### config.mk
export PLATFORM = asap7
export DESIGN_NAME = sr_ff_arbiter
export DESIGN_NICKNAME = d
export VERILOG_FILES = /design/src/rtl/sr_ff_arbiter.sv
export SDC_FILE = /design/constraint.sdc
export NUM_CORES = 1
export LEC_CHECK = 0
export ABC_AREA = 1
export BUFFER_PORTS_ARGS = -buffer_cell BUFx2_ASAP7_75t_R
export CAP_MARGIN = 15
export CORE_ASPECT_RATIO = 0.9
export CORE_UTILIZATION = 30
export CORNER = WC
export CTS_CLUSTER_DIAMETER = 20
export DETAILED_ROUTE_END_ITERATION = 16
export GPL_TIMING_DRIVEN = 0
export PLACE_DENSITY = 0.48
export SLEW_MARGIN = 20
export SYNTH_ARGS = -nofsm -noshare
export SYNTH_HDL_FRONTEND = slang
export SYNTH_SLANG_ARGS = --single-unit
### constraint.sdc
# times in ps, capacitances in fF
create_clock -name clk -period 675 [get_ports clk]
set_input_delay 67.5 -clock clk [delete_from_list [all_inputs] [get_ports clk]]
set_output_delay 67.5 -clock clk [all_outputs]
set_load 0.5 [all_outputs]
### src/rtl/sr_ff_arbiter.sv
// Four-requester arbiter sharing one external SR flip-flop: D, T, JK or hold commands are
// translated into s/r drive. Define SR_ARB_FIXED_PRIO_EN for fixed priority instead of round-robin.
module sr_ff_arbiter #(
  parameter int APPLY_CYCLES = 1
) (
  input  logic       clk,
  input  logic       rst,
  input  logic [3:0] req,
  input  logic [7:0] mode,
  input  logic [3:0] din_a,
  input  logic [3:0] din_b,
  input  logic       q_fb,
  output logic       s,
  output logic       r,
  output logic [3:0] gnt,
  output logic [3:0] ack,
  output logic       busy
);

  typedef enum logic [1:0] {IDLE, GRANT, APPLY, ACK} state_t;

  localparam logic [3:0] LAST_CNT = 4'(APPLY_CYCLES - 1);

  state_t     state_q, state_d;
  logic [1:0] idx_q, idx_d;
  logic [1:0] mode_q, mode_d;
  logic       a_q, a_d, b_q, b_d;
  logic       q_snap_q, q_snap_d;
  logic [3:0] cnt_q, cnt_d;
  logic       s_q, s_d, r_q, r_d;
  logic [3:0] gnt_q, gnt_d, ack_q, ack_d;
  logic       busy_q, busy_d;
  logic [1:0] start_s, cand_s, win_s, cmd_s;
  logic       found_s;

`ifdef SR_ARB_FIXED_PRIO_EN
  assign start_s = 2'd0;
`else
  logic [1:0] ptr_q, ptr_d;
  assign start_s = ptr_q;
`endif

  // Returns {s, r}; JK toggle reuses the T rule against the snapped q.
  function automatic logic [1:0] sr_cmd(input logic [1:0] m, input logic a,
                                        input logic b, input logic q);
    logic [1:0] res;
    case (m)
      2'b00:   res = {a, ~a};
      2'b01:   res = a ? {~q, q} : 2'b00;
      2'b10: begin
        case ({a, b})
          2'b10:   res = 2'b10;
          2'b01:   res = 2'b01;
          2'b11:   res = {~q, q};
          default: res = 2'b00;
        endcase
      end
      default: res = 2'b00;
    endcase
    return res;
  endfunction

  // Winner search: first requesting index at or after start_s, wrapping mod 4.
  always_comb begin
    found_s = 1'b0;
    win_s   = start_s;
    cand_s  = start_s;
    for (int k = 0; k < 4; k++) begin
      cand_s = start_s + 2'(k);
      if (!found_s && req[cand_s]) begin
        win_s = cand_s;
      end else begin
        win_s = win_s;
      end
      found_s = found_s | req[cand_s];
    end
  end

  // Next state, operand latching and registered-output next values.
  always_comb begin
    state_d  = state_q;
    idx_d    = idx_q;
    mode_d   = mode_q;
    a_d      = a_q;
    b_d      = b_q;
    q_snap_d = q_snap_q;
    cnt_d    = cnt_q;
`ifndef SR_ARB_FIXED_PRIO_EN
    ptr_d    = ptr_q;
`endif
    case (state_q)
      IDLE: begin
        if (found_s) begin
          idx_d   = win_s;
          mode_d  = mode[2*win_s +: 2];
          a_d     = din_a[win_s];
          b_d     = din_b[win_s];
          state_d = GRANT;
        end else begin
          state_d = IDLE;
        end
      end
      GRANT: begin
        q_snap_d = q_fb;
        cnt_d    = 4'd0;
        state_d  = APPLY;
      end
      APPLY: begin
        if (cnt_q == LAST_CNT) begin
          cnt_d   = 4'd0;
          state_d = ACK;
        end else begin
          cnt_d   = cnt_q + 4'd1;
        end
      end
      ACK: begin
`ifndef SR_ARB_FIXED_PRIO_EN
        ptr_d   = idx_q + 2'd1;
`endif
        state_d = IDLE;
      end
      default: state_d = IDLE;
    endcase

    // Command is formed from the q value captured on the GRANT->APPLY edge.
    cmd_s  = sr_cmd(mode_q, a_q, b_q, q_snap_d);
    busy_d = (state_d != IDLE);
    if (state_d == APPLY) begin
      s_d = cmd_s[1];
      r_d = cmd_s[0];
    end else begin
      s_d = 1'b0;
      r_d = 1'b0;
    end
    if (state_d != IDLE) begin
      gnt_d = 4'b0001 << idx_d;
    end else begin
      gnt_d = 4'b0000;
    end
    if (state_d == ACK) begin
      ack_d = 4'b0001 << idx_d;
    end else begin
      ack_d = 4'b0000;
    end
  end

  // State and output registers with synchronous reset.
  always_ff @(posedge clk) begin
    if (rst) begin
      state_q  <= IDLE;
      idx_q    <= 2'd0;
      mode_q   <= 2'd0;
      a_q      <= 1'b0;
      b_q      <= 1'b0;
      q_snap_q <= 1'b0;
      cnt_q    <= 4'd0;
      s_q      <= 1'b0;
      r_q      <= 1'b0;
      gnt_q    <= 4'd0;
      ack_q    <= 4'd0;
      busy_q   <= 1'b0;
`ifndef SR_ARB_FIXED_PRIO_EN
      ptr_q    <= 2'd0;
`endif
    end else begin
      state_q  <= state_d;
      idx_q    <= idx_d;
      mode_q   <= mode_d;
      a_q      <= a_d;
      b_q      <= b_d;
      q_snap_q <= q_snap_d;
      cnt_q    <= cnt_d;
      s_q      <= s_d;
      r_q      <= r_d;
      gnt_q    <= gnt_d;
      ack_q    <= ack_d;
      busy_q   <= busy_d;
`ifndef SR_ARB_FIXED_PRIO_EN
      ptr_q    <= ptr_d;
`endif
    end
  end

  assign s    = s_q;
  assign r    = r_q;
  assign gnt  = gnt_q;
  assign ack  = ack_q;
  assign busy = busy_q;

endmodule

==> results of run 1 <==
state kept, by name, indices dropped and copies added (netlist names):
name	cells
idx_q	2
s	1
ptr_q	2
cnt_q	4
q_snap_q	1
ack	4
gnt	4
b_q	1
a_q	1
state_q	2
r	1
mode_q	2
busy	1
worst max path at each step:
stage	startpoint	end	slack (ps)
final	ptr_q[0]	gnt[1]	95
after CTS	ptr_q[0]	gnt[3]	88
after floorplan	ptr_q[0]	ack[3]	135
after global placement	ptr_q[0]	gnt[3]	93
after global routing	ptr_q[0]	ack[3]	60
after detailed placement	ptr_q[0]	ack[3]	95
through the flow:
step                      cell area [µm²]  worst slack (ps)    util  power, µW  cells
after global routing                31.70             60.08  0.3561      215.3    336
after CTS                           31.70             88.27  0.3561      207.0    336
after global placement              31.36             93.07  0.3523      191.4    332
final                               31.70             95.23  0.3561      203.8    336
after floorplan                     27.10             135.4       -      174.6    234
after detailed placement            31.36             94.79  0.3523      191.9    332
per-layer routing:
layer | vias to the layer above | wire length [µm] | part of all wire
M1 | 808 | - | -
M2 | 901 | 213 | 0.48
M3 | 46 | 191 | 0.43
M4 | 12 | 24 | 0.055
M5 | 0 | 11 | 0.025
M6 | 0 | 0 | 0
M7 | - | 0 | 0
kinds of logic (layout without fill, tap and decap cells):
| family | count (synthesis) | after routing | synth area share |
|---|---|---|---|
| XOR/XNOR | 3 | 3 | 0.01775 |
| buffers and inverters | 53 | 89 | 0.1140 |
| flip-flops | 26 | 26 | 0.2797 |
| AND/OR/NAND/NOR | 93 | 93 | 0.3453 |
| AO/OA/AOI/OAI | 59 | 59 | 0.2431 |
Yosys cell counts (all sizes together):
master   n
XNOR2    2
BUF      8
NOR3     1
AO32     2
AO21     9
AOI21   14
OR4      1
NAND2   28
OAI21   24
NAND3    8
AND3     9
AND2    16
OA21     4
XOR2     1
NOR2    29
INV     45
OA211    5
AOI22    1
OR3      1
DFFHQN  26
area by class of cell:
type / count / area, µm² / area share
well taps: 66 / 1.925 / 0.06072
inverters: 45 / 2.100 / 0.06624
clock buffers: 4 / 0.3353 / 0.01058
repair buffers: 32 / 2.333 / 0.07360
plain buffers: 8 / 0.9914 / 0.03128
flip-flops and latches: 26 / 7.582 / 0.2392
multi-input cells: 155 / 16.43 / 0.5184
where the power goes:
part	switching (µW)	internal, µW
clock	10.2	5.70
sequential	5.76	52.4
combinational	79.4	50.0
total	95.4	108
==> impl_metrics.py, run 1 <==
metrics = {
    "timing": {
        "finalHoldViolCount": 0,
        "whs_ps": 8.228,
        "tightest_slew_ps": 91.26,
        "setup_viol": 0,
        "max-slew-margin-rel": 0.7148,
        "rsz0062_at_grt": "no",
        "slew_viol_final": 0,
        "final.period_utilization": 0.8589,
        "skew_ps": 7.317,
        "tns_ps": 0,
        "fmax_mhz": 1725,
        "final.min_clock_period_ps": 579.8,
    },
    "route": {
        "final_antenna_net_count": 0,
        "viasPerCell": 5.259,
        "wl_um": 440,
        "route.detailed.drc": 0,
        "first_iter_violations": 9,
        "vias": 1767,
        "avgRoutedWirePerCell_um": 1.310,
        "drtPass1Iterations": 2,
    },
    "logic_synthesis": {
        "synth_fp_nets": 257,
        "synth-seq-area-share": 0.2797,
        "ys_ff_latch": 26,
        "postSynthCellCount": 234,
        "ys_top_cells_by_area": "DFFHQNx1, OAI21x1, NOR2x1",
        "synth_area_um2": 27.10,
        "yosysWarnings": 1,
        "synthDominantCellAreaShare": 0.2797,
        "syn_avg_cell_area_um2": 0.1158,
        "yosysUniqueCellTypes": 29,
        "yosysTopAreaCell": "DFFHQNx1",
    },
    "final_layout": {
        "final_common_cell": "INVx1",
        "drive_gt1_frac": 0.3074,
        "layout_common_cells": "INVx1, BUFx2, NOR2x1",
        "fillers": 482,
        "fin_nets": 294,
        "area_growth_pct": 16.95,
        "insertedDiodeCount": 0,
    },
    "floorplan": {
        "die_h_um": 11.02,
        "rows": 33,
        "ioPinCount": 34,
        "coreArea_um2": 89.01,
        "die_x_um": 12.02,
        "start_util": 0.3045,
        "dieArea_um2": 132.4,
    },
    "pwr": {
        "power.static_leakage_uw": 0.3626,
        "ir_drop_mv": 1.364,
        "power_density_nw_per_um2": 6430,
    },
    "critical_path": {
        "critPathRequiredTime_ps": 734,
        "worst-path-stages": 12,
        "start_kind": "flop",
        "rrSetupSlack_ps": 95,
        "cp_cell_sequence": "BUFx12f, XOR2x2, OAI21x1, NAND2x2, NOR2x2, NAND3x2, NAND2x2, NAND2x2, AOI21x1, INVx3, OAI21x1, NOR2x1",
        "reg2reg_to": "gnt[1]",
        "crit_type": "reg -> reg",
        "cp_common_cell": "NAND2x2",
        "cp.arrival_ps": 639,
        "max_stage_delay_ps": 113,
        "cp_max_fo": 10,
        "r2r_start": "ptr_q[0]",
        "path_buf_inv": 2,
        "cp-end-kind": "flop",
        "cp_top_family": "simple AND/OR/NAND/NOR gates",
        "slowest_stage": "DFFHQNx1",
        "rr_worst_depth": 12,
    },
    "clocking": {
        "clock_latency_ps": 73,
        "cts_resized": 0,
        "cts_buffers": 3,
        "cts-root-buf": "BUFx2",
        "h-tree-depth": 1,
        "clock-sinks": 26,
        "cts_tree": "done",
        "clock_path_buffers": 2,
        "hold_buffers": 0,
        "postCtsSetupBuffers": 0,
        "cts.clk_slew.worst_paths_ps": 66,
    },
    "global_route": {
        "grt_util_m4": 0.01564,
        "grt_most_used_layer": "M2",
        "use_m3": 0.07785,
        "grt_pass1_wl_um": 760,
        "track_usage": 0.04266,
        "grt_start_max_net_pins": 15,
        "grt.m2_usage": 0.1029,
        "overflow": 0,
        "grt_pass1_vias": 1753,
    },
    "min_path": {
        "hp-class": "in -> reg",
        "holdPathStages": 2,
        "holdPathEnd": "q_snap_q",
        "min-delay-start": "rst",
    },
    "status": {
        "status": "finished, final reports clean",
    },
    "place": {
        "io_buffers": 32,
        "gp_congestion": 0.4835,
        "dpl.hpwl_um": 382.5,
    },
    "run": {
        "cap_viol_max_count": 0,
    },
}
Note: power is estimated with default switching activity, not from simulation.
==> run 2, diff against run 1 <==
--- a/config.mk
+++ b/config.mk
@@ -15,6 +15,7 @@
 export DETAILED_ROUTE_END_ITERATION = 16
 export GPL_TIMING_DRIVEN = 0
 export PLACE_DENSITY = 0.48
+export REMOVE_ABC_BUFFERS = 1
 export SLEW_MARGIN = 20
 export SYNTH_ARGS = -nofsm -noshare
 export SYNTH_HDL_FRONTEND = slang
==> impl_metrics.py, run 2 (same netlist as run 1, synthesis figures left out) <==
metrics = {
    "clocking": {
        "clock-sinks": 26,
        "cts-root-buf": "BUFx2",
        "cts_buffers": 3,
        "clock_latency_ps": 77,
        "hold_buffers": 0,
        "cts_tree": "done",
        "cts.clk_slew.worst_paths_ps": 71,
        "clock_path_buffers": 2,
        "h-tree-depth": 1,
    },
    "global_route": {
        "grt_util_m4": 0.01889,
        "grt_start_max_net_pins": 16,
        "grt.m2_usage": 0.1015,
        "grt_most_used_layer": "M2",
        "track_usage": 0.04234,
        "use_m3": 0.07692,
        "grt_pass1_vias": 1730,
        "grt_pass1_wl_um": 755,
        "overflow": 0,
    },
    "route": {
        "drtPass1Iterations": 3,
        "viasPerCell": 5.327,
        "vias": 1774,
        "dr_wl_m3_um": 191,
        "wl_m2_um": 211,
        "first_iter_violations": 35,
        "route.detailed.drc": 0,
        "final_antenna_net_count": 0,
        "wl_um": 443,
        "wl_m4_um": 30,
        "avgRoutedWirePerCell_um": 1.330,
    },
    "timing": {
        "max-slew-margin-rel": 0.6227,
        "finalHoldViolCount": 0,
        "setup_viol": 0,
        "final.min_clock_period_ps": 592.6,
        "slew_viol_final": 0,
        "rsz0062_at_grt": "no",
        "finalWorstSetupSlack_ps": 82.39,
        "fmax_mhz": 1687,
        "whs_ps": 19.35,
        "tightest_slew_ps": 120.7,
        "final.period_utilization": 0.8779,
        "skew_ps": 8.358,
    },
    "floorplan": {
        "coreArea_um2": 89.01,
        "die_h_um": 11.02,
        "die_x_um": 12.02,
        "dieArea_um2": 132.4,
        "rows": 33,
        "ioPinCount": 34,
        "start_util": 0.3045,
    },
    "final_layout": {
        "insertedDiodeCount": 0,
        "drive_gt1_frac": 0.3034,
        "area_growth_pct": 14.58,
        "fin_nets": 291,
        "layout_common_cells": "INVx1, BUFx2, NOR2x1",
        "final_common_cell": "INVx1",
        "design_area_um2": 31.06,
    },
    "critical_path": {
        "start_kind": "flop",
        "critPathRequiredTime_ps": 738,
        "crit_type": "reg -> reg",
        "cp_max_fo": 9,
        "cp.arrival_ps": 655,
        "cp-end-kind": "flop",
    },
    "min_path": {
        "hp-class": "in -> reg",
    },
    "pwr": {
        "power.static_leakage_uw": 0.3429,
        "ir_drop_mv": 1.782,
        "power_density_nw_per_um2": 6486,
    },
    "place": {
        "gp_congestion": 0.4825,
        "place_ws_ps": -87.12,
        "dpl.hpwl_um": 370.5,
        "place_area_um2": 30.44,
        "io_buffers": 33,
    },
    "status": {
        "status": "finished, final reports clean",
    },
    "run": {
        "cap_viol_max_count": 0,
    },
}
run 2: critical path: stages, from the launching register on:
cell and delay [ps]:
DFFHQNx2 115, BUFx3 50, XOR2x2 72, OAI21x1 30, NAND2x2 39, NOR2x2 31, NAND3x2 40, NAND2x2 47
NAND2x2 39, AOI21x1 43, INVx3 24, OAI21x1 25, NOR2x1 19
run 2: timing repair:
item                       4_1_cts  5_1_grt
resized for setup                1        0
hold endpoints to repair         0        0
setup buffers                    2        2
setup endpoints to repair       10        4
pin swaps                        1        0
run 2: area by class of cell:
class,instances,area (µm²)
clock buffers,3,0.2187
clock inverters,1,0.07290
fillers,465,57.96
inverters,45,2.100
multi-input cells,155,16.43
flip-flops and latches,26,7.596
well taps,66,1.925
repair buffers,37,2.712
run 2: path summary, 6_finish.rpt:
path / startpoint / to / slack, ps / cells after the start
min: rst / q_snap_q / 19 / 2
max reg2reg: ptr_q[0] / ack[1] / 82 / 12
min reg2reg: a_q / a_q / 99 / 2
max: ptr_q[0] / ack[1] / 82 / 12
run 2: routing by layer:
| layer | up-vias | part of all wire |
|---|---|---|
| M1 | 802 | - |
| M2 | 912 | 0.48 |
| M3 | 47 | 0.43 |
| M4 | 13 | 0.068 |
| M5 | 0 | 0.020 |
| M6 | 0 | 0 |
| M7 | - | 0 |
run 2: where the power goes:
| group | internal, µW | switching [µW] | total, µW |
|---|---|---|---|
| Sequential | 52.5 | 6.24 | 58.8 |
| Clock | 4.17 | 11.0 | 15.2 |
| Combinational | 48.3 | 78.9 | 127 |
run 2: per-stage QoR:
step / std cells / util / total power, µW / TNS [ps]
after floorplan: 226 / - / 170.3 / -9.795
after global placement: 325 / 0.3420 / 187.7 / -707.5
after detailed placement: 325 / 0.3420 / 187.9 / -734.4
after CTS: 331 / 0.3471 / 203.4 / 0
after global routing: 333 / 0.3489 / 212.4 / 0
final: 333 / 0.3489 / 201.4 / 0
==> run 3, diff against run 2 <==
--- a/config.mk
+++ b/config.mk
@@ -14,8 +14,8 @@
 export CTS_CLUSTER_DIAMETER = 20
 export DETAILED_ROUTE_END_ITERATION = 16
 export GPL_TIMING_DRIVEN = 0
-export PLACE_DENSITY = 0.48
 export REMOVE_ABC_BUFFERS = 1
+export SETUP_SLACK_MARGIN = 20.0
 export SLEW_MARGIN = 20
 export SYNTH_ARGS = -nofsm -noshare
 export SYNTH_HDL_FRONTEND = slang
==> impl_metrics.py, run 3 (same netlist as run 1, synthesis figures left out) <==
metrics = {
    "clocking": {
        "clock-sinks": 26,
        "cts_tree": "done",
        "cts.clk_slew.worst_paths_ps": 69,
        "h-tree-depth": 1,
        "clock_path_buffers": 2,
        "cts_buffers": 3,
        "clock_latency_ps": 75,
        "cts-root-buf": "BUFx2",
    },
    "place": {
        "gp_congestion": 0.4879,
        "place_area_um2": 30.44,
        "place_ws_ps": -82.93,
        "io_buffers": 33,
        "dpl.hpwl_um": 376.5,
    },
    "route": {
        "drtPass1Iterations": 2,
        "avgRoutedWirePerCell_um": 1.313,
        "vias": 1821,
        "wl_um": 440,
        "viasPerCell": 5.436,
        "final_antenna_net_count": 0,
        "route.detailed.drc": 0,
        "first_iter_violations": 28,
    },
    "pwr": {
        "internal_power_uw": 105.4,
        "power_density_nw_per_um2": 6484,
        "power.static_leakage_uw": 0.3457,
        "seqPwrFrac": 0.292,
        "p_clk_frac": 0.074,
        "netSwitchingFraction": 0.4774,
        "ir_drop_mv": 1.969,
        "combPwrFrac": 0.634,
        "power_switching_uw": 96.59,
    },
    "final_layout": {
        "fin_nets": 293,
        "multi_input_area_um2": 16.43,
        "insertedDiodeCount": 0,
        "fillers": 466,
        "regArea_um2": 7.596,
        "layout_common_cells": "INVx1, BUFx2, NOR2x1",
        "area_growth_pct": 15.12,
        "drive_gt1_frac": 0.3086,
        "design_area_um2": 31.20,
    },
    "global_route": {
        "overflow": 0,
        "track_usage": 0.04339,
        "grt_start_max_net_pins": 16,
        "grt_pass1_vias": 1788,
        "grt_pass1_wl_um": 780,
    },
    "timing": {
        "tightest_slew_ps": 113.6,
        "finalWorstSetupSlack_ps": 76.20,
        "slew_viol_final": 0,
        "fmax_mhz": 1670,
        "final.min_clock_period_ps": 598.8,
        "finalHoldViolCount": 0,
        "rsz0062_at_grt": "no",
        "skew_ps": 7.443,
        "max-slew-margin-rel": 0.6451,
        "whs_ps": 19.14,
        "setup_viol": 0,
        "tns_ps": 0,
        "final.period_utilization": 0.8871,
    },
    "status": {
        "status": "finished, final reports clean",
    },
    "run": {
        "cap_viol_max_count": 0,
    },
    "critical_path": {
        "cp_cell_sequence": "BUFx3, XOR2x2, OAI21x1, NAND2x2, NOR2x2, NAND3x2, NAND2x2, NAND2x2, AOI21x1, INVx3, OAI21x1, NOR2x1",
        "cp_top_family": "simple AND/OR/NAND/NOR gates",
        "max_stage_delay_ps": 111,
        "cp_common_cell": "NAND2x2",
        "cp-end-kind": "flop",
        "critPathRequiredTime_ps": 730,
        "cp_max_fo": 9,
        "cp.arrival_ps": 653,
        "start_kind": "flop",
        "path_buf_inv": 2,
        "crit_type": "reg -> reg",
        "slowest_stage": "DFFHQNx2",
    },
    "floorplan": {
        "ioPinCount": 34,
        "coreArea_um2": 89.01,
        "rows": 33,
        "dieArea_um2": 132.4,
        "die_x_um": 12.02,
        "start_util": 0.3045,
        "die_h_um": 11.02,
    },
    "min_path": {
        "hp-class": "in -> reg",
    },
}
[run 3: area by class of cell]
cell class	instances	share of cell area
multi-input cells	155	0.5266
flip-flops and latches	26	0.2435
repair buffers	39	0.09159
inverters	45	0.06729
well taps	66	0.06168
clock buffers	3	0.007009
clock inverters	1	0.002336
[run 3: power groups by stage]
stage	Clock, µW	Sequential (µW)	Combinational (µW)
2_1_floorplan	0	60.7	110
3_3_place_gp	0	61.7	125
3_5_place_dp	0	61.9	126
4_1_cts	15.3	60.4	127
5_1_grt	16.4	59.8	137
6_report	15.0	59.0	128
[run 3: metal layers]
metal | vias to the layer above | wire (µm) | global-route usage
M1 | 806 | - | -
M2 | 947 | 200 | 0.1037
M3 | 58 | 198 | 0.08063
M4 | 10 | 35 | 0.02037
M5 | 0 | 6 | 0.006563
M6 | 0 | 0 | 0
M7 | - | 0 | 0
[run 3: what timing repair did]
action | 4_1_cts | 5_1_grt
hold buffers | 0 | 0
setup buffers | 2 | 4
resized for setup | 1 | 0
endpoints found under the setup margin | 12 | 8
pin swaps | 1 | 0
[run 3: worst paths after layout]
path / end / from / depth (start not counted) / slack, ps
worst max-delay path: ack[1] / ptr_q[0] / 12 / 76
worst min-delay path: q_snap_q / rst / 2 / 19
worst max register to register: ack[1] / ptr_q[0] / 12 / 76
worst min register to register: a_q / a_q / 2 / 97
[run 3: per-stage QoR]
step                utilization  power [µW]  instances
floorplan                     -       170.3        226
detailed placement       0.3420       188.0        325
finish                   0.3505       202.3        335
global placement         0.3420       186.9        325
CTS                      0.3471       203.1        331
global route             0.3505       213.0        335
